### src/rtl/mem_bus_pkg.sv
// Shared types and constants for the cache line-fill / writeback controller.
package mem_bus_pkg;

    typedef enum logic [1:0] {IDLE, BEAT, RESP, GAP} state_t;

    localparam int MEM_BEATS  = 4;
    localparam int MEM_WORD_W = 32;
    localparam int MEM_LINE_W = 128;

    // Byte offset of a beat within its line; the line base supplies the upper bits.
    function automatic logic [3:0] beat_offset(input logic [1:0] beat);
        return {beat, 2'b00};
    endfunction

endpackage

### src/rtl/mem_bus_line_reg.sv
// 128-bit line latch with one write enable per 32-bit beat.
module mem_bus_line_reg
    import mem_bus_pkg::*;
#(
    parameter int WORD_W = MEM_WORD_W,
    parameter int BEATS  = MEM_BEATS
) (
    input  logic                      clk,
    input  logic                      clr,
    input  logic [BEATS-1:0]          we,
    input  logic [BEATS*WORD_W-1:0]   din,
    output logic [BEATS*WORD_W-1:0]   q
);

    always_ff @(posedge clk or negedge clr) begin
        if (!clr) begin
            q <= '0;
        end else begin
            for (int i = 0; i < BEATS; i++) begin
                if (we[i]) q[i*WORD_W +: WORD_W] <= din[i*WORD_W +: WORD_W];
            end
        end
    end

endmodule

### src/rtl/mem_bus_ctrl.sv
// Serialises cache line fills/writebacks into four word beats on an ack-handshaked memory port.
// Optional write posting: define MEM_BUS_WPOST_EN to complete writebacks at acceptance.
module mem_bus_ctrl
    import mem_bus_pkg::*;
#(
    parameter int ADDR_W = 16,
    parameter int LINE_W = MEM_LINE_W,
    parameter int WORD_W = MEM_WORD_W
) (
    input  logic              clk,
    input  logic              clr,
    input  logic              BUS_EN,
    input  logic              BUS_WR,
    input  logic [ADDR_W-1:0] BUS_ADDR,
    input  logic [LINE_W-1:0] BUS_WRITE,
    output logic              BUS_R,
    output logic [LINE_W-1:0] BUS_READ,
    output logic              mem_req,
    output logic              mem_we,
    output logic [ADDR_W-1:0] mem_addr,
    output logic [WORD_W-1:0] mem_wdata,
    input  logic [WORD_W-1:0] mem_rdata,
    input  logic              mem_ack
);

`ifdef MEM_BUS_WPOST_EN
    localparam bit POSTED = 1'b1;
`else
    localparam bit POSTED = 1'b0;
`endif

    state_t                 state, state_nx;
    logic [1:0]             beat;
    logic [ADDR_W-5:0]      line_addr;
    logic                   wr;
    logic [LINE_W-1:0]      wline;
    logic                   accept, beat_done, last_beat;
    logic [MEM_BEATS-1:0]   beat_sel;
    logic                   unused_addr;

    assign accept      = (state == IDLE) && BUS_EN;
    assign beat_done   = (state == BEAT) && mem_ack;
    assign last_beat   = beat_done && (beat == 2'd3);
    assign beat_sel    = MEM_BEATS'(1) << beat;
    assign unused_addr = ^BUS_ADDR[3:0];

    mem_bus_line_reg #(.WORD_W(WORD_W), .BEATS(MEM_BEATS)) u_wb_line (
        .clk (clk),
        .clr (clr),
        .we  ({MEM_BEATS{accept}}),
        .din (BUS_WRITE),
        .q   (wline)
    );

    // Fill data lands one beat at a time and only on read acks.
    mem_bus_line_reg #(.WORD_W(WORD_W), .BEATS(MEM_BEATS)) u_rd_line (
        .clk (clk),
        .clr (clr),
        .we  ((beat_done && !wr) ? beat_sel : '0),
        .din ({MEM_BEATS{mem_rdata}}),
        .q   (BUS_READ)
    );

    assign mem_addr  = {line_addr, beat_offset(beat)};
    assign mem_wdata = wline[beat*WORD_W +: WORD_W];

    always_comb begin
        state_nx = state;
        case (state)
            IDLE: if (BUS_EN) state_nx = BEAT;
            BEAT: if (last_beat) state_nx = (POSTED && wr) ? GAP : RESP;
            RESP: state_nx = GAP;
            GAP:  state_nx = IDLE;
            default: state_nx = IDLE;
        endcase
    end

    always_ff @(posedge clk or negedge clr) begin
        if (!clr) state <= IDLE;
        else      state <= state_nx;
    end

    always_ff @(posedge clk or negedge clr) begin
        if (!clr) begin
            beat      <= 2'd0;
            line_addr <= '0;
            wr        <= 1'b0;
            mem_req   <= 1'b0;
            mem_we    <= 1'b0;
            BUS_R     <= 1'b0;
        end else begin
            // A posted writeback completes toward the cache as soon as it is latched.
            BUS_R <= (state == BEAT && state_nx == RESP) || (POSTED && accept && BUS_WR);
            if (accept) begin
                wr        <= BUS_WR;
                line_addr <= BUS_ADDR[ADDR_W-1:4];
                beat      <= 2'd0;
                mem_req   <= 1'b1;
                mem_we    <= BUS_WR;
            end else if (beat_done) begin
                if (beat == 2'd3) begin
                    mem_req <= 1'b0;
                    mem_we  <= 1'b0;
                end else begin
                    beat <= beat + 2'd1;
                end
            end
        end
    end

endmodule

### config.mk
export PLATFORM = asap7
export DESIGN_NAME = mem_bus_ctrl
export DESIGN_NICKNAME = d
export VERILOG_FILES = /design/src/rtl/mem_bus_pkg.sv /design/src/rtl/mem_bus_line_reg.sv /design/src/rtl/mem_bus_ctrl.sv
export SDC_FILE = /design/constraint.sdc
export NUM_CORES = 1
export LEC_CHECK = 0
export BUFFER_PORTS_ARGS = -buffer_cell BUFx2_ASAP7_75t_R
export CAP_MARGIN = 5
export CORE_ASPECT_RATIO = 0.9
export CORE_MARGIN = 0.5
export CORE_UTILIZATION = 33
export CORNER = TC
export DETAILED_ROUTE_END_ITERATION = 10
export SETUP_SLACK_MARGIN = 30.0
export SLEW_MARGIN = 40
export SYNTH_ARGS = -nofsm -noshare
export SYNTH_HDL_FRONTEND = slang
export SYNTH_SLANG_ARGS = --single-unit
### constraint.sdc
# times in ps, capacitances in fF
create_clock -name clk -period 330 [get_ports clk]
set_input_delay 16.5 -clock clk [delete_from_list [all_inputs] [get_ports clk]]
set_output_delay 16.5 -clock clk [all_outputs]
set_load 1 [all_outputs]
### asap7_excerpts/config.mk
# From asap7/config.mk (excerpt)
# A value set with ?= is a default, which the design's own settings replace.
export DONT_USE_CELLS          = *x1p*_ASAP7* *xp*_ASAP7*
export DONT_USE_CELLS          += SDF* ICG*
export MIN_ROUTING_LAYER       ?= M2
export MIN_CLK_ROUTING_LAYER   ?= M4
export MAX_ROUTING_LAYER       ?= M7
### asap7_excerpts/tech.lef
# From asap7/lef/asap7_tech_1x_201209.lef (excerpt)
LAYER M1
  TYPE ROUTING ;
  DIRECTION VERTICAL ;
  PITCH 0.036 ;
  WIDTH 0.018 ;
END M1
LAYER M2
  TYPE ROUTING ;
  DIRECTION HORIZONTAL ;
  WIDTH 0.018 ;
  PITCH 0.045 0.036 ;
END M2
LAYER M3
  TYPE ROUTING ;
  DIRECTION VERTICAL ;
  PITCH 0.036 ;
  WIDTH 0.018 ;
END M3
LAYER M4
  TYPE ROUTING ;
  DIRECTION HORIZONTAL ;
  PITCH 0.048 ;
  WIDTH 0.024 ;
END M4
LAYER M5
  TYPE ROUTING ;
  DIRECTION VERTICAL ;
  PITCH 0.048 ;
  WIDTH 0.024 ;
END M5
LAYER M6
  TYPE ROUTING ;
  DIRECTION HORIZONTAL ;
  PITCH 0.064 ;
  WIDTH 0.032 ;
END M6
LAYER M7
  TYPE ROUTING ;
  DIRECTION VERTICAL ;
  PITCH 0.064 ;
  WIDTH 0.032 ;
  TYPE ROUTING ;
  DIRECTION VERTICAL ;
END M7
# From asap7/lef/asap7sc7p5t_28_R_1x_220121a.lef (excerpt)
SITE asap7sc7p5t
  CLASS CORE ;
  SIZE 0.054 BY 0.270 ;
END asap7sc7p5t
### asap7_excerpts/setRC.tcl
# From asap7/setRC.tcl (excerpt)
# kohm/um and fF/um, for estimates until the routed wires are extracted.
set_layer_rc -layer M2 -resistance 4.62311E-02 -capacitance 1.84542E-01
set_layer_rc -layer M3 -resistance 3.63251E-02 -capacitance 1.53955E-01
set_layer_rc -layer M4 -resistance 2.03083E-02 -capacitance 1.89434E-01
set_layer_rc -layer M5 -resistance 1.93005E-02 -capacitance 1.71593E-01
set_layer_rc -layer M6 -resistance 1.18619E-02 -capacitance 1.76146E-01
set_layer_rc -layer M7 -resistance 1.25311E-02 -capacitance 1.47030E-01
set_wire_rc -signal -resistance 3.23151E-02 -capacitance 1.73323E-01
set_wire_rc -clock -resistance 5.13971E-02 -capacitance 1.44549E-01
### asap7_excerpts/cells.lib
/* Parts of the Liberty data used for synthesis and timing (excerpt, values as in the source). It
   holds, for a selection of cell families, the type with the most total area after synthesis of run
   1. Some cells of the worst setup path after layout of run 1 are included. Some of that path's
   arcs have their delay table, with only the index points near the path's slews and loads. Of an
   arc's conditions, only those that set its delay on the path are kept. All files have the units
   and conditions of the first. Other cells, attributes and tables are omitted. */
/* asap7/lib/NLDM/asap7sc7p5t_AO_RVT_TT_nldm_211120.lib.gz */
library (asap7sc7p5t_AO_RVT_TT_nldm_211120) {
  delay_model : table_lookup;
  capacitive_load_unit (1,ff);
  leakage_power_unit : "1pW";
  time_unit : "1ps";
  voltage_unit : "1V";
  input_threshold_pct_fall : 50;
  input_threshold_pct_rise : 50;
  nom_temperature : 25;
  nom_voltage : 0.7;
  output_threshold_pct_fall : 50;
  output_threshold_pct_rise : 50;
  slew_lower_threshold_pct_fall : 10;
  slew_lower_threshold_pct_rise : 10;
  slew_upper_threshold_pct_fall : 90;
  slew_upper_threshold_pct_rise : 90;
  operating_conditions (PVT_0P7V_25C) {
    process : 1;
    temperature : 25;
    voltage : 0.7;
  }
  lu_table_template (delay_template_7x7_x1) {
    variable_1 : input_net_transition;
    variable_2 : total_output_net_capacitance;
  }
  cell (AO21x1_ASAP7_75t_R) {
    area : 0.08748;
    leakage_power () {
      value : 121.333;
    }
    pin (Y) {
      direction : output;
      function : "(A1 * A2) + (B)";
      timing () {
        related_pin : "B";
        timing_sense : positive_unate;
        timing_type : combinational;
        when : "(!A1 * A2)";
        cell_fall (delay_template_7x7_x1) {
          index_1 ("10, 20");
          index_2 ("0.72, 1.44");
          values ( \
            "22.0584, 25.1099", \
            "24.6174, 27.6486" \
          );
        }
      }
    }
    pin (A1) {
      direction : input;
      capacitance : 0.556025;
    }
    pin (A2) {
      direction : input;
      capacitance : 0.57002;
    }
    pin (B) {
      direction : input;
      capacitance : 0.570737;
    }
  }
}
/* asap7/lib/NLDM/asap7sc7p5t_INVBUF_RVT_TT_nldm_220122.lib.gz */
library (asap7sc7p5t_INVBUF_RVT_TT_nldm_211120) {
  lu_table_template (delay_template_7x7_x1) {
    variable_1 : input_net_transition;
    variable_2 : total_output_net_capacitance;
  }
  cell (BUFx10_ASAP7_75t_R) {
    area : 0.20412;
    pin (Y) {
      direction : output;
      function : "A";
      timing () {
        related_pin : "A";
        timing_sense : positive_unate;
        timing_type : combinational;
        cell_fall (delay_template_7x7_x1) {
          index_1 ("20, 40, 80");
          index_2 ("23.04, 46.08");
          values ( \
            "35.0221, 43.5095", \
            "42.0433, 50.4936", \
            "53.2207, 61.8474" \
          );
        }
      }
    }
    pin (A) {
      direction : input;
      capacitance : 1.20694;
    }
  }
  cell (BUFx3_ASAP7_75t_R) {
    area : 0.08748;
    pin (Y) {
      direction : output;
      function : "A";
      timing () {
        related_pin : "A";
        timing_sense : positive_unate;
        timing_type : combinational;
        cell_fall (delay_template_7x7_x1) {
          index_1 ("5, 10, 20");
          index_2 ("1.44, 2.88");
          values ( \
            "16.6395, 18.8667", \
            "18.3329, 20.5664", \
            "22.0225, 24.2364" \
          );
        }
      }
    }
    pin (A) {
      direction : input;
      capacitance : 0.62959;
    }
  }
  cell (BUFx6f_ASAP7_75t_R) {
    area : 0.1458;
    pin (Y) {
      direction : output;
      function : "A";
      timing () {
        related_pin : "A";
        timing_sense : positive_unate;
        timing_type : combinational;
        cell_fall (delay_template_7x7_x1) {
          index_1 ("10, 20, 40");
          index_2 ("11.52, 23.04");
          values ( \
            "23.7036, 30.4251", \
            "27.2467, 33.9522", \
            "33.501, 40.2615" \
          );
        }
      }
    }
    pin (A) {
      direction : input;
      capacitance : 1.20287;
    }
  }
  cell (INVx1_ASAP7_75t_R) {
    area : 0.04374;
    leakage_power () {
      value : 51.1588;
    }
    pin (Y) {
      direction : output;
      function : "!A";
    }
    pin (A) {
      direction : input;
      capacitance : 0.619928;
    }
  }
}
/* asap7/lib/NLDM/asap7sc7p5t_OA_RVT_TT_nldm_211120.lib.gz */
library (asap7sc7p5t_OA_RVT_TT_nldm_211120) {
  lu_table_template (delay_template_7x7_x1) {
    variable_1 : input_net_transition;
    variable_2 : total_output_net_capacitance;
  }
  cell (OA211x2_ASAP7_75t_R) {
    area : 0.11664;
    pin (Y) {
      direction : output;
      function : "(A1 * B * C) + (A2 * B * C)";
      timing () {
        related_pin : "A1";
        timing_sense : positive_unate;
        timing_type : combinational;
        cell_fall (delay_template_7x7_x1) {
          index_1 ("10, 20, 40, 80");
          index_2 ("1.44, 2.88");
          values ( \
            "32.9037, 36.8356", \
            "35.2463, 39.199", \
            "40.2139, 44.1153", \
            "48.3965, 52.5205" \
          );
        }
      }
    }
    pin (A1) {
      direction : input;
      capacitance : 0.488092;
    }
    pin (A2) {
      direction : input;
      capacitance : 0.516908;
    }
    pin (B) {
      direction : input;
      capacitance : 0.393812;
    }
    pin (C) {
      direction : input;
      capacitance : 0.404454;
    }
  }
}
/* asap7/lib/NLDM/asap7sc7p5t_SEQ_RVT_TT_nldm_220123.lib */
library (asap7sc7p5t_SEQ_RVT_TT_nldm_220123) {
  lu_table_template (delay_template_7x7) {
    variable_1 : input_net_transition;
    variable_2 : total_output_net_capacitance;
  }
  cell (DFFASRHQNx1_ASAP7_75t_R) {
    area : 0.37908;
    leakage_power () {
      value : 288.555;
    }
    pin (QN) {
      direction : output;
      function : "IQN";
      timing () {
        related_pin : "CLK";
        timing_sense : non_unate;
        timing_type : rising_edge;
        cell_fall (delay_template_7x7) {
          index_1 ("5, 10, 20, 40");
          index_2 ("0.72, 1.44");
          values ( \
            "52.3163, 58.133", \
            "54.0278, 59.8579", \
            "57.3852, 63.2169", \
            "63.0432, 68.8819" \
          );
        }
      }
    }
    pin (CLK) {
      direction : input;
      capacitance : 0.462899;
    }
    pin (D) {
      direction : input;
      capacitance : 0.561679;
    }
    pin (RESETN) {
      direction : input;
      capacitance : 0.73979;
    }
    pin (SETN) {
      direction : input;
      capacitance : 1.07945;
    }
    ff (IQN,IQNN) {
      clear : "!SETN";
      clocked_on : "CLK";
      next_state : "!D";
      preset : "!RESETN";
    }
  }
}
/* asap7/lib/NLDM/asap7sc7p5t_SIMPLE_RVT_TT_nldm_211120.lib.gz */
library (asap7sc7p5t_SIMPLE_RVT_TT_nldm_211120) {
  cell (NAND2x1_ASAP7_75t_R) {
    area : 0.08748;
    leakage_power () {
      value : 91.2355;
    }
    pin (Y) {
      direction : output;
      function : "(!A) + (!B)";
    }
    pin (A) {
      direction : input;
      capacitance : 0.990183;
    }
    pin (B) {
      direction : input;
      capacitance : 0.990331;
    }
  }
  cell (NOR2x1_ASAP7_75t_R) {
    area : 0.08748;
    leakage_power () {
      value : 82.0628;
    }
    pin (Y) {
      direction : output;
      function : "(!A * !B)";
    }
    pin (A) {
      direction : input;
      capacitance : 1.00136;
    }
    pin (B) {
      direction : input;
      capacitance : 1.01718;
    }
  }
}
* Word-level counts from Yosys, hierarchy flattened
Index checks and enable logic that the tools add are counted.
Widths: inputs -> output; s select.
** Cells by class
- Reductions and logical operators :: 11
- $add $sub $neg :: 1
- Multiplexer cells :: 11
- Shift-type cells :: 2
- Eq/ne operators :: 6
** Operator list (number)
- $shiftx 128x8->32 :: 1
- $mux 2 :: 5
- $eq 2x2->1 const B :: 4
- $pmux 2 s4 :: 1
- $logic_and 1x1->1 :: 5
- $mux 1 :: 4
- $mux 4 :: 1
- $reduce_and 2->1 :: 2
- $reduce_bool 2->1 :: 2
- $shl 1x2->4 const A :: 1
- $add 2x1->2 const B :: 1
- $eq 2x1->1 const B :: 1
- $logic_not 2->1 :: 1
- $ne 2x2->1 const B :: 1
- $logic_not 1->1 :: 1
** Storage, ports and cells
- Input port bits :: 181
- Bits in registers :: 276
- Output and inout port bits :: 179
- Logic and storage cells :: 43

* Longest topological paths before layout
Gate-level depths: netlist of run 1.
- Depth after elaboration :: 7
- Gate-level depth with buffers :: 7
- Gate-level depth less buffers :: 4

* Cells and area by module
Synthesis of run 1 repeated with hierarchy kept, for this count alone.
** Second synthesis, totals
- Cell total of the unflattened synthesis :: 1424
- Area, all modules :: 201.612 um2
** By module, submodules not included
- mem_bus_line_reg :: area each 83.441 um2, times used 2, cells an instance 541, seq. area each 48.522 um2
- mem_bus_ctrl :: area each 34.730 um2, times used 1, cells an instance 342, seq. area each 7.582 um2

* Worst setup path before layout of run 1
OpenSTA, ideal clock, no wires.
- Kind :: reg2reg
- Start point :: reg beat[0]
- End point :: reg u_rd_line.q[67]
- Data arrival time :: 221.9 ps
- Buffers on the path :: 3
- Data required time :: 311.2 ps
- Stages on the path, launching flop included :: 8
- Setup time :: 18.8 ps
- Path slack :: 89.3 ps
- Clock period less this slack :: 240.7 ps
- Path through :: DFFASRHQNx1 BUFx6f NAND2x1 OR5x1 BUFx6f BUFx12f NAND2x1 OA21x2
** On the way
- Word-level cells in the longest chain between the ends :: 2
** RTL lines
- from (decl) :: RTL line mem_bus_ctrl.sv:33 : logic [1:0] beat;
- from (signal assigned) :: RTL line mem_bus_ctrl.sv:105 : beat <= beat + 2'd1;
- $shl 1x2->4 :: RTL line mem_bus_ctrl.sv:44 : assign beat_sel = MEM_BEATS'(1) << beat;
- $mux 4 :: RTL line mem_bus_ctrl.sv:59 : .we ((beat_done && !wr) ? beat_sel : '0),
- to (signal, indexed assignment) :: RTL line mem_bus_line_reg.sv:20 : if (we[i]) q[i*WORD_W +: WORD_W] <= din[i*WORD_W +: WORD_W];
- to (decl) :: RTL line mem_bus_line_reg.sv:12 : output logic [BEATS*WORD_W-1:0] q
Every way passes these cells.
A chain may end at the register's enable or synchronous reset.

* Worst setup path in the final report of run 1
- Start point :: reg beat[1]
- End point :: out mem_wdata[7]
** On the way
- Word-level cells in the longest chain between the ends :: 1
** RTL lines
- $shiftx 128x8->32 :: RTL line mem_bus_ctrl.sv:65 : assign mem_wdata = wline[beat*WORD_W +: WORD_W];
- to (decl) :: RTL line mem_bus_ctrl.sv:21 : output logic [WORD_W-1:0] mem_wdata,
Every way passes these cells.

* Cells and area after synthesis of run 1, for the excerpt's cell types
** Cells by type
- DFFASRHQNx1 :: number 276, area 104.626 um2
- AO21x1 :: number 270, area 23.620 um2
- NOR2x1 :: number 128, area 11.197 um2
- INVx1 :: number 211, area 9.229 um2
- NAND2x1 :: number 100, area 8.748 um2
- OA211x2 :: number 32, area 3.732 um2
- BUFx6f :: number 12, area 1.750 um2
- BUFx3 :: number 19, area 1.662 um2
- types not in the excerpt (19) :: number 255, area 24.713 um2
- total :: number 1303, area 189.278 um2

* Worst setup path after layout of run 1, arc by arc
With extracted wires. A load is pins plus wire; the timer also models wire resistance, so a delay can differ from the table's value at that load.
** Start of the path
- Kind :: reg2out
- Launch clock arrival :: 86.4 ps
** Arcs
- DFFASRHQNx1 :: arc CLK to QN, edge in and out rise to fall, wire delay to the input 0.0 ps, input transition 18.1 ps, fanout 1, load 1.25 fF, cell delay 61.0 ps
- BUFx6f :: arc A to Y, edge in and out fall to fall, wire delay to the input 0.1 ps, input transition 25.8 ps, fanout 9, load 15.97 fF, cell delay 30.2 ps
- BUFx10 :: arc A to Y, edge in and out fall to fall, wire delay to the input 3.8 ps, input transition 27.6 ps, fanout 32, load 27.12 fF, cell delay 36.4 ps
- OA211x2 :: arc A1 to Y, edge in and out fall to fall, wire delay to the input 7.6 ps, input transition 37.2 ps, fanout 1, load 1.07 fF, cell delay 38.5 ps
- AO21x1 :: arc B to Y, edge in and out fall to fall, wire delay to the input 0.1 ps, input transition 14.3 ps, fanout 1, load 1.34 fF, cell delay 25.7 ps
- BUFx3 :: arc A to Y, edge in and out fall to fall, wire delay to the input 0.2 ps, input transition 15.1 ps, fanout 1, load 1.51 fF, cell delay 20.3 ps
** At the end point
- Data arrival time :: 310.5 ps
- Data required time :: 313.5 ps
- Path slack :: 3.0 ps

==> results of run 1 <==
[path summary, 6_finish.rpt]
kind | start | depth (start not counted) | slack, ps | endpoint
min in group asynchronous | clr | 5 | 6 | u_rd_line.q[71]
max | beat[1] | 5 | 3 | mem_wdata[7]
max in group asynchronous | clr | 6 | 210 | u_wb_line.q[16]
max reg2reg | beat[1] | 7 | 5 | u_rd_line.q[29]
min reg2reg | u_wb_line.q[105] | 2 | 69 | u_wb_line.q[105]
min | BUS_WRITE[55] | 5 | 2 | u_wb_line.q[55]
[layout make-up]
| type | instances | area (um2) | share of cell area |
|---|---|---|---|
| tap | 211 | 6.153 | 0.02179 |
| tie | 278 | 12.16 | 0.04306 |
| clock buffer | 22 | 5.745 | 0.02034 |
| multi-input combinational | 724 | 66.03 | 0.2338 |
| clock inverter | 7 | 0.6269 | 0.002220 |
| timing repair buffer | 1004 | 77.65 | 0.2750 |
| inverter | 214 | 9.419 | 0.03335 |
| sequential | 276 | 104.6 | 0.3705 |
[repair_timing]
action,CTS,global route
setup buffers,3,4
endpoints found under the hold margin,366,100
endpoints found under the setup margin,33,142
hold buffers,426,175
cloned,6,5
pin swaps,0,3
[kinds of logic after synthesis]
family,after synthesis
AO/OA/AOI/OAI,372
AND/OR/NAND/NOR,352
buffers and inverters,301
flip-flops,276
other,2
[placed cells by master, fill, tap and decap left out, drive strengths merged, types with 34 or more instances in the layout]
cell and count:
AND3 34, INV 221, BUF 1026, NOR2 128, AND2 80, TIEHI 276
OA21 65, NAND2 100, DFFASRHQN 276, AO21 270
[flip-flops by register name, summed over array words and instances (netlist names)]
name         cells
u_rd_line.q    128
u_wb_line.q    128
line_addr       12
beat             2
state            2
BUS_R            1
mem_req          1
mem_we           1
wr               1
[routing by layer]
| layer | GRT usage | part of all wire |
|---|---|---|
| M5 | 0.01698 | 0.034 |
| M4 | 0.03038 | 0.11 |
| M7 | 0 | 0 |
| M3 | 0.1946 | 0.50 |
| M6 | 0 | 0 |
| M2 | 0.2136 | 0.36 |
[per-stage QoR]
| step | worst slack, ps | util |
|---|---|---|
| 2_1_floorplan | 89.34 | - |
| 3_3_place_gp | 39.86 | 0.3986 |
| 3_5_place_dp | 36.82 | 0.3986 |
| 4_1_cts | 6.909 | 0.4677 |
| 5_1_grt | -5.014 | 0.4948 |
| 6_report | 3.044 | 0.4948 |
[power by group through the flow]
stage | Clock, mW | Sequential [mW] | Combinational (mW)
after global placement | 0 | 1.97 | 2.30
after CTS | 0.749 | 1.95 | 2.70
after floorplan | 0 | 1.93 | 1.78
after global routing | 0.776 | 1.97 | 2.95
after detailed placement | 0 | 1.98 | 2.31
final | 0.738 | 1.95 | 2.81
[worst max-delay path: cells and delay by family, from the launching register on]
kind                   cells  cell delay, ps
AO/OA/AOI/OAI              2              64
buffers and inverters      3              87
flip-flops                 1              61
==> impl_metrics.csv, run 1 <==
group,metric,value,unit
detailed_routing,vias,16610,
pwr,powerDensity,19470,nW/um2
placed_design,dpl.hpwl,3.027,mm
critical_path,cp_slowest_stage_delay,61,ps
run_status,status,"finished clean",
placed_design,place_inst,2087,
critical_path,crit_path_max_fanout,32,
yosys,yosysTopAreaCellShare,0.5528,
floorplanning,start_util,0.3316,
pwr,netSwitchingPower,1.911,mW
floorplanning,ioPinCount,360,
pwr,power_frac_seq,0.354,
critical_path,critPathKind,"reg2out",
yosys,synth_top_area_cell,"DFFASRHQNx1",
yosys,synthSimpleGateAreaFrac,0.1644,
critical_path,cp-start-kind,"register",
sta,tns,0,ps
sta,finalCritPeriodShare,0.9908,
pwr,sw_frac_of_total,0.3477,
detailed_routing,viasPerCell,6.070,
yosys,synth_fa_ha_area_frac,0,
yosys,synth_area,189.3,um2
pwr,irDropWorstVdd,0.005617,V
clocking,clkLatencyLatePin,86,ps
grt,grt_pass1_vias,14940,
pwr,clkPwrFrac,0.134,
yosys,synth_xor_xnor_area_share,0,
sta,setup_viol,0,
yosys,ys.flop_type,"DFFASRHQNx1",
sta,hold_ws,1.878,ps
yosys,ys_seq_area_frac,0.5528,
yosys,yosysMostFrequentCell,"DFFASRHQNx1",
grt,grt_overflow,0,
yosys,yosys_register_bits,276,
pwr,p_leak,206.5,nW
clocking,clkTransAtPathRegs,18,ps
critical_path,path_cells,"BUFx6f -> BUFx10 -> OA211x2 -> AO21x1 -> BUFx3",
flow_run,drv_cap,0,
detailed_routing,m2_length,1.894,mm
detailed_routing,drc,0,
clocking,htreeDepth,1,
floorplanning,die-area,622.5,um2
yosys,ys_top_cells_by_count,"DFFASRHQNx1 (276), AO21x1 (270), INVx1 (211)",
yosys,ys_async_sr_fraction,1.000,
clocking,clockBufferDepth,3,
sta,final.setup_skew,8.433,ps
layout,drive_gt1_frac,0.4848,
detailed_routing,drtAntennaViolNets,0,
layout,diodes,0,
pwr,total_power,5.497,mW
layout,syn_to_final_growth,49.21,%
grt,grt_first_pass_wirelength,7.614,mm
grt,grt_max_degree,94,
sta,final_hold_viol_count,0,
floorplanning,coreArea,570.7,um2
placed_design,io_buffers,353,
yosys,synth.distinct_cells,27,
layout,final_nets,2696,
clocking,clock-sinks,276,
sta,period_minus_slack,327.0,ps
layout,fillers,2809,
pwr,p_int,3.586,mW
detailed_routing,first_pass_iters,4,
yosys,synthTopCellsByArea,"DFFASRHQNx1 (55%), AO21x1 (12%), NOR2x1 (5.9%), INVx1 (4.9%), NAND2x1 (4.6%)",
clocking,numCtsBuffers,17,
clocking,cts_tree,"built",
sta,worst_slew_pin_slew,191.1,ps
floorplanning,num_rows,84,
sta,grt_setup_unrepaired,"yes",
detailed_routing,routed_wl,5.263,mm
detailed_routing,drt_iter0_drc,383,
placed_design,placed_area,227.5,um2
sta,max_slew_margin,0.4027,
grt,grt_usage,0.09350,
clocking,clock-root-buffer,"BUFx8",
critical_path,crit_path_top_delay_cell,"DFFASRHQNx1",
yosys,synthCells,1303,
yosys,synth.avg_cell_area,0.1453,um2
yosys,synth_comb_area_leader,"compound AO/OA/AOI/OAI gates",
yosys,yosysWarningCount,1,
critical_path,crit_required,314,ps
critical_path,end_kind,"output port",
layout,instances_no_fill,2736,
placed_design,gp_congestion,0.5487,
detailed_routing,routed-wl-m3,2.636,mm
critical_path,arrival,310,ps
floorplanning,dieWidth,26.24,um
layout,fin_area,282.4,um2
hold_path,hp-class,"in2reg",
floorplanning,die_h,23.72,um
sta,slew_violations,0,
detailed_routing,routedWlPerCell,1.924,um
pwr,pwr-share-comb,0.512,
yosys,synth_compound_area_frac,0.1828,
sta,fmax,3.059,GHz
detailed_routing,wl_m4,554,um
No activity file was read; power rests on OpenSTA's default activity.
==> run 2, diff against run 1 <==
--- a/config.mk
+++ b/config.mk
@@ -6,12 +6,13 @@
 export NUM_CORES = 1
 export LEC_CHECK = 0
 export BUFFER_PORTS_ARGS = -buffer_cell BUFx2_ASAP7_75t_R
-export CAP_MARGIN = 5
+export CAP_MARGIN = 10
 export CORE_ASPECT_RATIO = 0.9
 export CORE_MARGIN = 0.5
 export CORE_UTILIZATION = 33
 export CORNER = TC
 export DETAILED_ROUTE_END_ITERATION = 10
+export RECOVER_POWER = 25
 export SETUP_SLACK_MARGIN = 30.0
 export SLEW_MARGIN = 40
 export SYNTH_ARGS = -nofsm -noshare
==> run 2 against run 1 <==
Non-clock buffer count unchanged. First-iteration DRC count decreased by 0.52%. Flip-flop and latch count unchanged. Count of clock-buffer cells in the layout unchanged. Global-route usage unchanged. Clock skew decreased by 0.25 ps. Worst hold slack got worse by 0.19 ps. Clock power about the same. Fmax increased by 0.15%. Core utilization decreased by 0.087 points. Critical endpoint unchanged. Largest cell class unchanged. Highest routed layer unchanged.
==> impl_metrics.csv, run 2 (same netlist as run 1, synthesis figures left out) <==
group,metric,value,unit
run_status,status,"finished clean",
pwr,p_leak,205.6,nW
sta,grt_setup_unrepaired,"yes",
floorplanning,die-area,622.5,um2
sta,final_hold_viol_count,0,
grt,grt_overflow,0,
sta,period_minus_slack,326.5,ps
sta,finalCritPeriodShare,0.9893,
hold_path,hp-class,"in2reg",
critical_path,crit_path_max_fanout,32,
clocking,clkTransAtPathRegs,18,ps
detailed_routing,drtAntennaViolNets,0,
detailed_routing,drt_iter0_drc,381,
floorplanning,start_util,0.3316,
grt,grt_usage,0.09350,
layout,diodes,0,
sta,fmax,3.063,GHz
pwr,sw_frac_of_total,0.3477,
clocking,htreeDepth,1,
grt,grt_first_pass_wirelength,7.614,mm
pwr,clkPwrFrac,0.134,
critical_path,crit-reg2reg-capture,"u_rd_line.q[29]",
sta,slew_violations,0,
clocking,numCtsBuffers,17,
hold_path,hp-start,"BUS_WRITE[55]",
hold_path,whs_endpoint,"u_wb_line.q[55]",
sta,worst_slew_pin_slew,255.5,ps
detailed_routing,drc,0,
critical_path,crit_required,314,ps
clocking,clkLatencyLatePin,86,ps
grt,grt_max_degree,94,
critical_path,end_kind,"output port",
critical_path,r2r_start,"beat[1]",
pwr,powerDensity,19490,nW/um2
placed_design,gp_congestion,0.5487,
clocking,cts_tree,"built",
flow_run,drv_cap,0,
clocking,clock-sinks,276,
layout,fin_area,281.9,um2
layout,drive_gt1_frac,0.4848,
pwr,total_power,5.496,mW
detailed_routing,vias,16540,
floorplanning,num_rows,84,
detailed_routing,routedWlPerCell,1.921,um
detailed_routing,viasPerCell,6.044,
sta,final.setup_skew,8.182,ps
critical_path,cp-start-kind,"register",
placed_design,dpl.hpwl,3.027,mm
critical_path,arrival,310,ps
clocking,clockBufferDepth,3,
placed_design,pre_cts_ws,36.82,ps
hold_path,hold_depth,5,
layout,layout_common_cells,"BUFx2 (960), DFFASRHQNx1 (276), TIEHIx1 (276), AO21x1 (270), INVx1 (211)",
detailed_routing,routed_wl,5.255,mm
critical_path,r2r.worst_path.cells,7,
layout,largestRegisters,"u_rd_line.q (128), u_wb_line.q (128), line_addr (12)",
layout,syn_to_final_growth,48.94,%
floorplanning,coreArea,570.7,um2
layout,final_util,0.4940,
grt,grt_pass1_vias,14940,
detailed_routing,first_pass_iters,3,
placed_design,placed_area,227.5,um2
critical_path,critPathKind,"reg2out",
floorplanning,die_h,23.72,um
clocking,clock-root-buffer,"BUFx8",
layout,layout_commonest_cell,"BUFx2",
floorplanning,ioPinCount,360,
floorplanning,dieWidth,26.24,um
critical_path,r2r_slack,7,ps
sta,setup_viol,0,
placed_design,io_buffers,353,
layout,final_nets,2696,
pwr,p_int,3.584,mW
pwr,netSwitchingPower,1.911,mW
pwr,pwr-share-comb,0.512,
pwr,power_frac_seq,0.354,
sta,max_slew_margin,0.2016,
sta,worst_slack,3.527,ps
pwr,irDropWorstVdd,0.005608,V
==> run 2: changes by cell type in the layout (fill, tap and decap cells not counted) <==
| cell | previous run | this run |
|---|---|---|
| BUFx8 | 8 | 6 |
| BUFx3 | 23 | 17 |
| BUFx2 | 950 | 960 |
| BUFx10 | 11 | 10 |
| BUFx6f | 11 | 10 |
==> run 2: worst max path at each step <==
stage	start	end	slack, ps	depth (start not counted)
final	beat[1]	mem_wdata[7]	4	5
after global routing	beat[1]	mem_wdata[6]	-5	6
after CTS	beat[1]	mem_wdata[14]	7	6
after detailed placement	beat[1]	u_rd_line.q[53]	37	5
after global placement	state[1]	u_rd_line.q[91]	40	6
after floorplan	beat[0]	u_rd_line.q[67]	89	7
==> run 2: stage by stage <==
step	cells	hold slack [ps]	TNS [ps]
after floorplan	1579	-4.663	0
after global placement	2087	39.86	0
after detailed placement	2087	39.38	0
after CTS	2551	-36.66	0
after global routing	2736	-0.5152	-62.74
final	2736	1.692	0
==> run 2: power groups by stage <==
| stage | registers, mW | logic [mW] | clock network (mW) |
|---|---|---|---|
| global route | 1.97 | 2.95 | 0.776 |
| finish | 1.95 | 2.81 | 0.737 |
| CTS | 1.95 | 2.70 | 0.749 |
| detailed placement | 1.98 | 2.31 | 0 |
| floorplan | 1.93 | 1.78 | 0 |
| global placement | 1.97 | 2.30 | 0 |
==> run 2: timing repair <==
item / CTS / global route
hold endpoints to repair: 366 / 100
endpoints found under the setup margin: 33 / 142
gates cloned: 6 / 5
hold buffers: 426 / 175
setup buffers: 3 / 4
pin swaps: 0 / 3
==> run 2: cell type report <==
type                            count  area (um2)
Fill cell                        2815       288.8
Sequential cell                   276       104.6
Timing Repair Buffer             1004       77.16
Multi-Input combinational cell    724       66.03
Tie cell                          278       12.16
Inverter                          214       9.419
Tap cell                          211       6.153
Clock buffer                       22       5.745
Clock inverter                      7      0.6269
==> run 2: metal layers <==
metal,global-route usage,vias up,wire length [um]
M5,0.01698,0,176
M2,0.2136,8968,1904
M6,0,0,0
M7,0,-,0
M4,0.03038,220,543
M1,-,6218,-
M3,0.1946,1131,2630
==> run 2: worst max-delay path, stage by stage, from the launching register on <==
cell,delay [ps]
DFFASRHQNx1,61
BUFx6f,30
BUFx10,36
OA211x2,39
AO21x1,26
BUFx3,20
==> run 3, diff against run 2 <==
--- a/config.mk
+++ b/config.mk
@@ -7,8 +7,8 @@
 export LEC_CHECK = 0
 export BUFFER_PORTS_ARGS = -buffer_cell BUFx2_ASAP7_75t_R
 export CAP_MARGIN = 10
-export CORE_ASPECT_RATIO = 0.9
-export CORE_MARGIN = 0.5
+export CORE_ASPECT_RATIO = 1.5
+export CORE_MARGIN = 2.5
 export CORE_UTILIZATION = 33
 export CORNER = TC
 export DETAILED_ROUTE_END_ITERATION = 10
==> run 3 against run 2 <==
The run now ends with max-slew violations unresolved. Routed wire length up 22%. Sequential power about the same. Clock skew up 0.066 ps. First-iteration DRC count up 10%. Fmax down 0.60%. Core utilization up 2.9 points. Clock power up 1%. Critical path type unchanged.
==> impl_metrics.csv, run 3 (same netlist as run 1, synthesis figures left out) <==
group,metric,value,unit
floorplanning,coreArea,563.2,um2
layout,layout_commonest_cell,"BUFx2",
sta,slew_violations,72,
layout,layout_common_cells,"BUFx2 (959), DFFASRHQNx1 (276), TIEHIx1 (276), AO21x1 (270), INVx1 (211)",
critical_path,cp-start-kind,"register",
sta,max_slew_margin,-0.09782,
clocking,clkTransAtPathRegs,17,ps
pwr,powerDensity,19940,nW/um2
sta,hold_ws,5.562,ps
sta,final_hold_viol_count,0,
layout,largestRegisters,"u_rd_line.q (128), u_wb_line.q (128), line_addr (12)",
floorplanning,die-area,843.0,um2
placed_design,io_buffers,353,
detailed_routing,routedWlPerCell,2.296,um
detailed_routing,drt_iter0_drc,419,
grt,grt_overflow,0,
clocking,clock-root-buffer,"BUFx8",
grt,grt_first_pass_wirelength,8.738,mm
pwr,pwr-share-comb,0.536,
critical_path,end_kind,"output port",
pwr,netSwitchingPower,2.065,mW
detailed_routing,drc,0,
clocking,cts_tree,"built",
layout,final_nets,2756,
pwr,irDropWorstVdd,0.005683,V
sta,finalCritPeriodShare,0.9953,
run_status,violations,"max-slew violations",
layout,syn_to_final_growth,55.52,%
sta,tns,0,ps
critical_path,crit_path_max_fanout,8,
sta,worst_slew_pin_slew,351.3,ps
layout,fillers,2591,
floorplanning,ioPinCount,360,
sta,worst_slack,1.545,ps
floorplanning,die_h,34.33,um
detailed_routing,wl_m4,997,um
detailed_routing,viasPerCell,6.112,
placed_design,pre_cts_ws,42.32,ps
floorplanning,start_util,0.3361,
detailed_routing,first_pass_iters,4,
sta,grt_setup_unrepaired,"yes",
critical_path,arrival,312,ps
run_status,status,"finished with violations",
grt,grt_max_degree,79,
hold_path,hp-class,"in2reg",
floorplanning,num_rows,107,
sta,final.setup_skew,8.249,ps
placed_design,gp_congestion,0.5420,
clocking,clock-sinks,276,
detailed_routing,routed-wl-m3,3.109,mm
grt,grt_pass1_vias,14780,
detailed_routing,routed_wl,6.426,mm
detailed_routing,vias,17110,
clocking,clockBufferDepth,3,
detailed_routing,drtAntennaViolNets,0,
pwr,clkPwrFrac,0.127,
critical_path,critPathKind,"reg2out",
sta,fmax,3.045,GHz
critical_path,crit_required,314,ps
pwr,p_leak,228.7,nW
clocking,htreeDepth,1,
sta,period_minus_slack,328.5,ps
flow_run,drv_cap,0,
detailed_routing,m2_length,2.069,mm
layout,diodes,0,
layout,fin_area,294.4,um2
floorplanning,dieWidth,24.55,um
layout,drive_gt1_frac,0.5137,
placed_design,placed_area,228.6,um2
clocking,clkLatencyLatePin,87,ps
clocking,numCtsBuffers,16,
pwr,p_int,3.805,mW
pwr,sw_frac_of_total,0.3517,
layout,final_util,0.5227,
placed_design,dpl.hpwl,3.866,mm
pwr,power_frac_seq,0.336,
grt,grt_usage,0.08081,
sta,setup_viol,0,
-- run 3: changes by cell type in the layout (fill, tap and decap cells not counted), sizes merged --
cell,previous run,this run
BUF,1026,1090
INV,221,216
CKINVDC,0,1
-- run 3: per-layer routing --
| metal | global-route usage | vias up | share of wire |
|---|---|---|---|
| M1 | - | 6338 | - |
| M2 | 0.1690 | 9328 | 0.32 |
| M3 | 0.1570 | 1289 | 0.48 |
| M4 | 0.04711 | 153 | 0.16 |
| M5 | 0.02379 | 0 | 0.039 |
| M6 | 0 | 0 | 0 |
| M7 | 0 | - | 0 |
-- run 3: per-stage QoR --
step,instances,power (mW)
2_1_floorplan,1579,3.704
3_3_place_gp,2094,4.342
3_5_place_dp,2094,4.360
4_1_cts,2567,5.589
5_1_grt,2799,6.088
6_report,2799,5.870
-- run 3: final cells by class --
cell class	instances	area, um2	area share
clock inverters	3	0.5249	0.001783
tie cells	278	12.16	0.04131
flip-flops and latches	276	104.6	0.3554
clock buffers	25	6.094	0.02070
repair buffers	1065	86.68	0.2945
inverters	214	9.433	0.03205
well taps	214	6.240	0.02120
multi-input cells	724	68.60	0.2330
-- run 3: path summary, 6_finish.rpt --
kind,cells past startpoint,startpoint,to,slack (ps)
setup / recovery,7,beat[1],mem_wdata[31],2
hold / removal,5,BUS_WRITE[88],u_wb_line.q[88],6
setup reg to reg,9,beat[1],u_rd_line.q[94],7
hold reg to reg,2,line_addr[9],line_addr[9],69
max in group asynchronous,5,clr,beat[0],163
min in group asynchronous,5,clr,u_rd_line.q[40],33
-- run 3: power groups by stage --
stage	Clock, mW	Combinational (mW)	Sequential (mW)
finish	0.748	3.15	1.98
global route	0.781	3.31	2.00
CTS	0.756	2.88	1.95
detailed placement	0	2.39	1.97
global placement	0	2.37	1.97
floorplan	0	1.78	1.93
-- run 3: critical path, stage by stage, from the launching register on --
cell and delay, ps:
DFFASRHQNx1 63, BUFx6f 28, BUFx12f 23, BUFx16f 25, NOR2x1 12, AO21x1 24, AO21x1 25, BUFx3 22
-- run 3: what timing repair did --
action / 4_1_cts / 5_1_grt
hold endpoints to repair: 344 / 110
pin swaps: 1 / 3
endpoints found under the setup margin: 32 / 148
gates cloned: 10 / 15
setup buffers: 5 / 21
hold buffers: 430 / 196
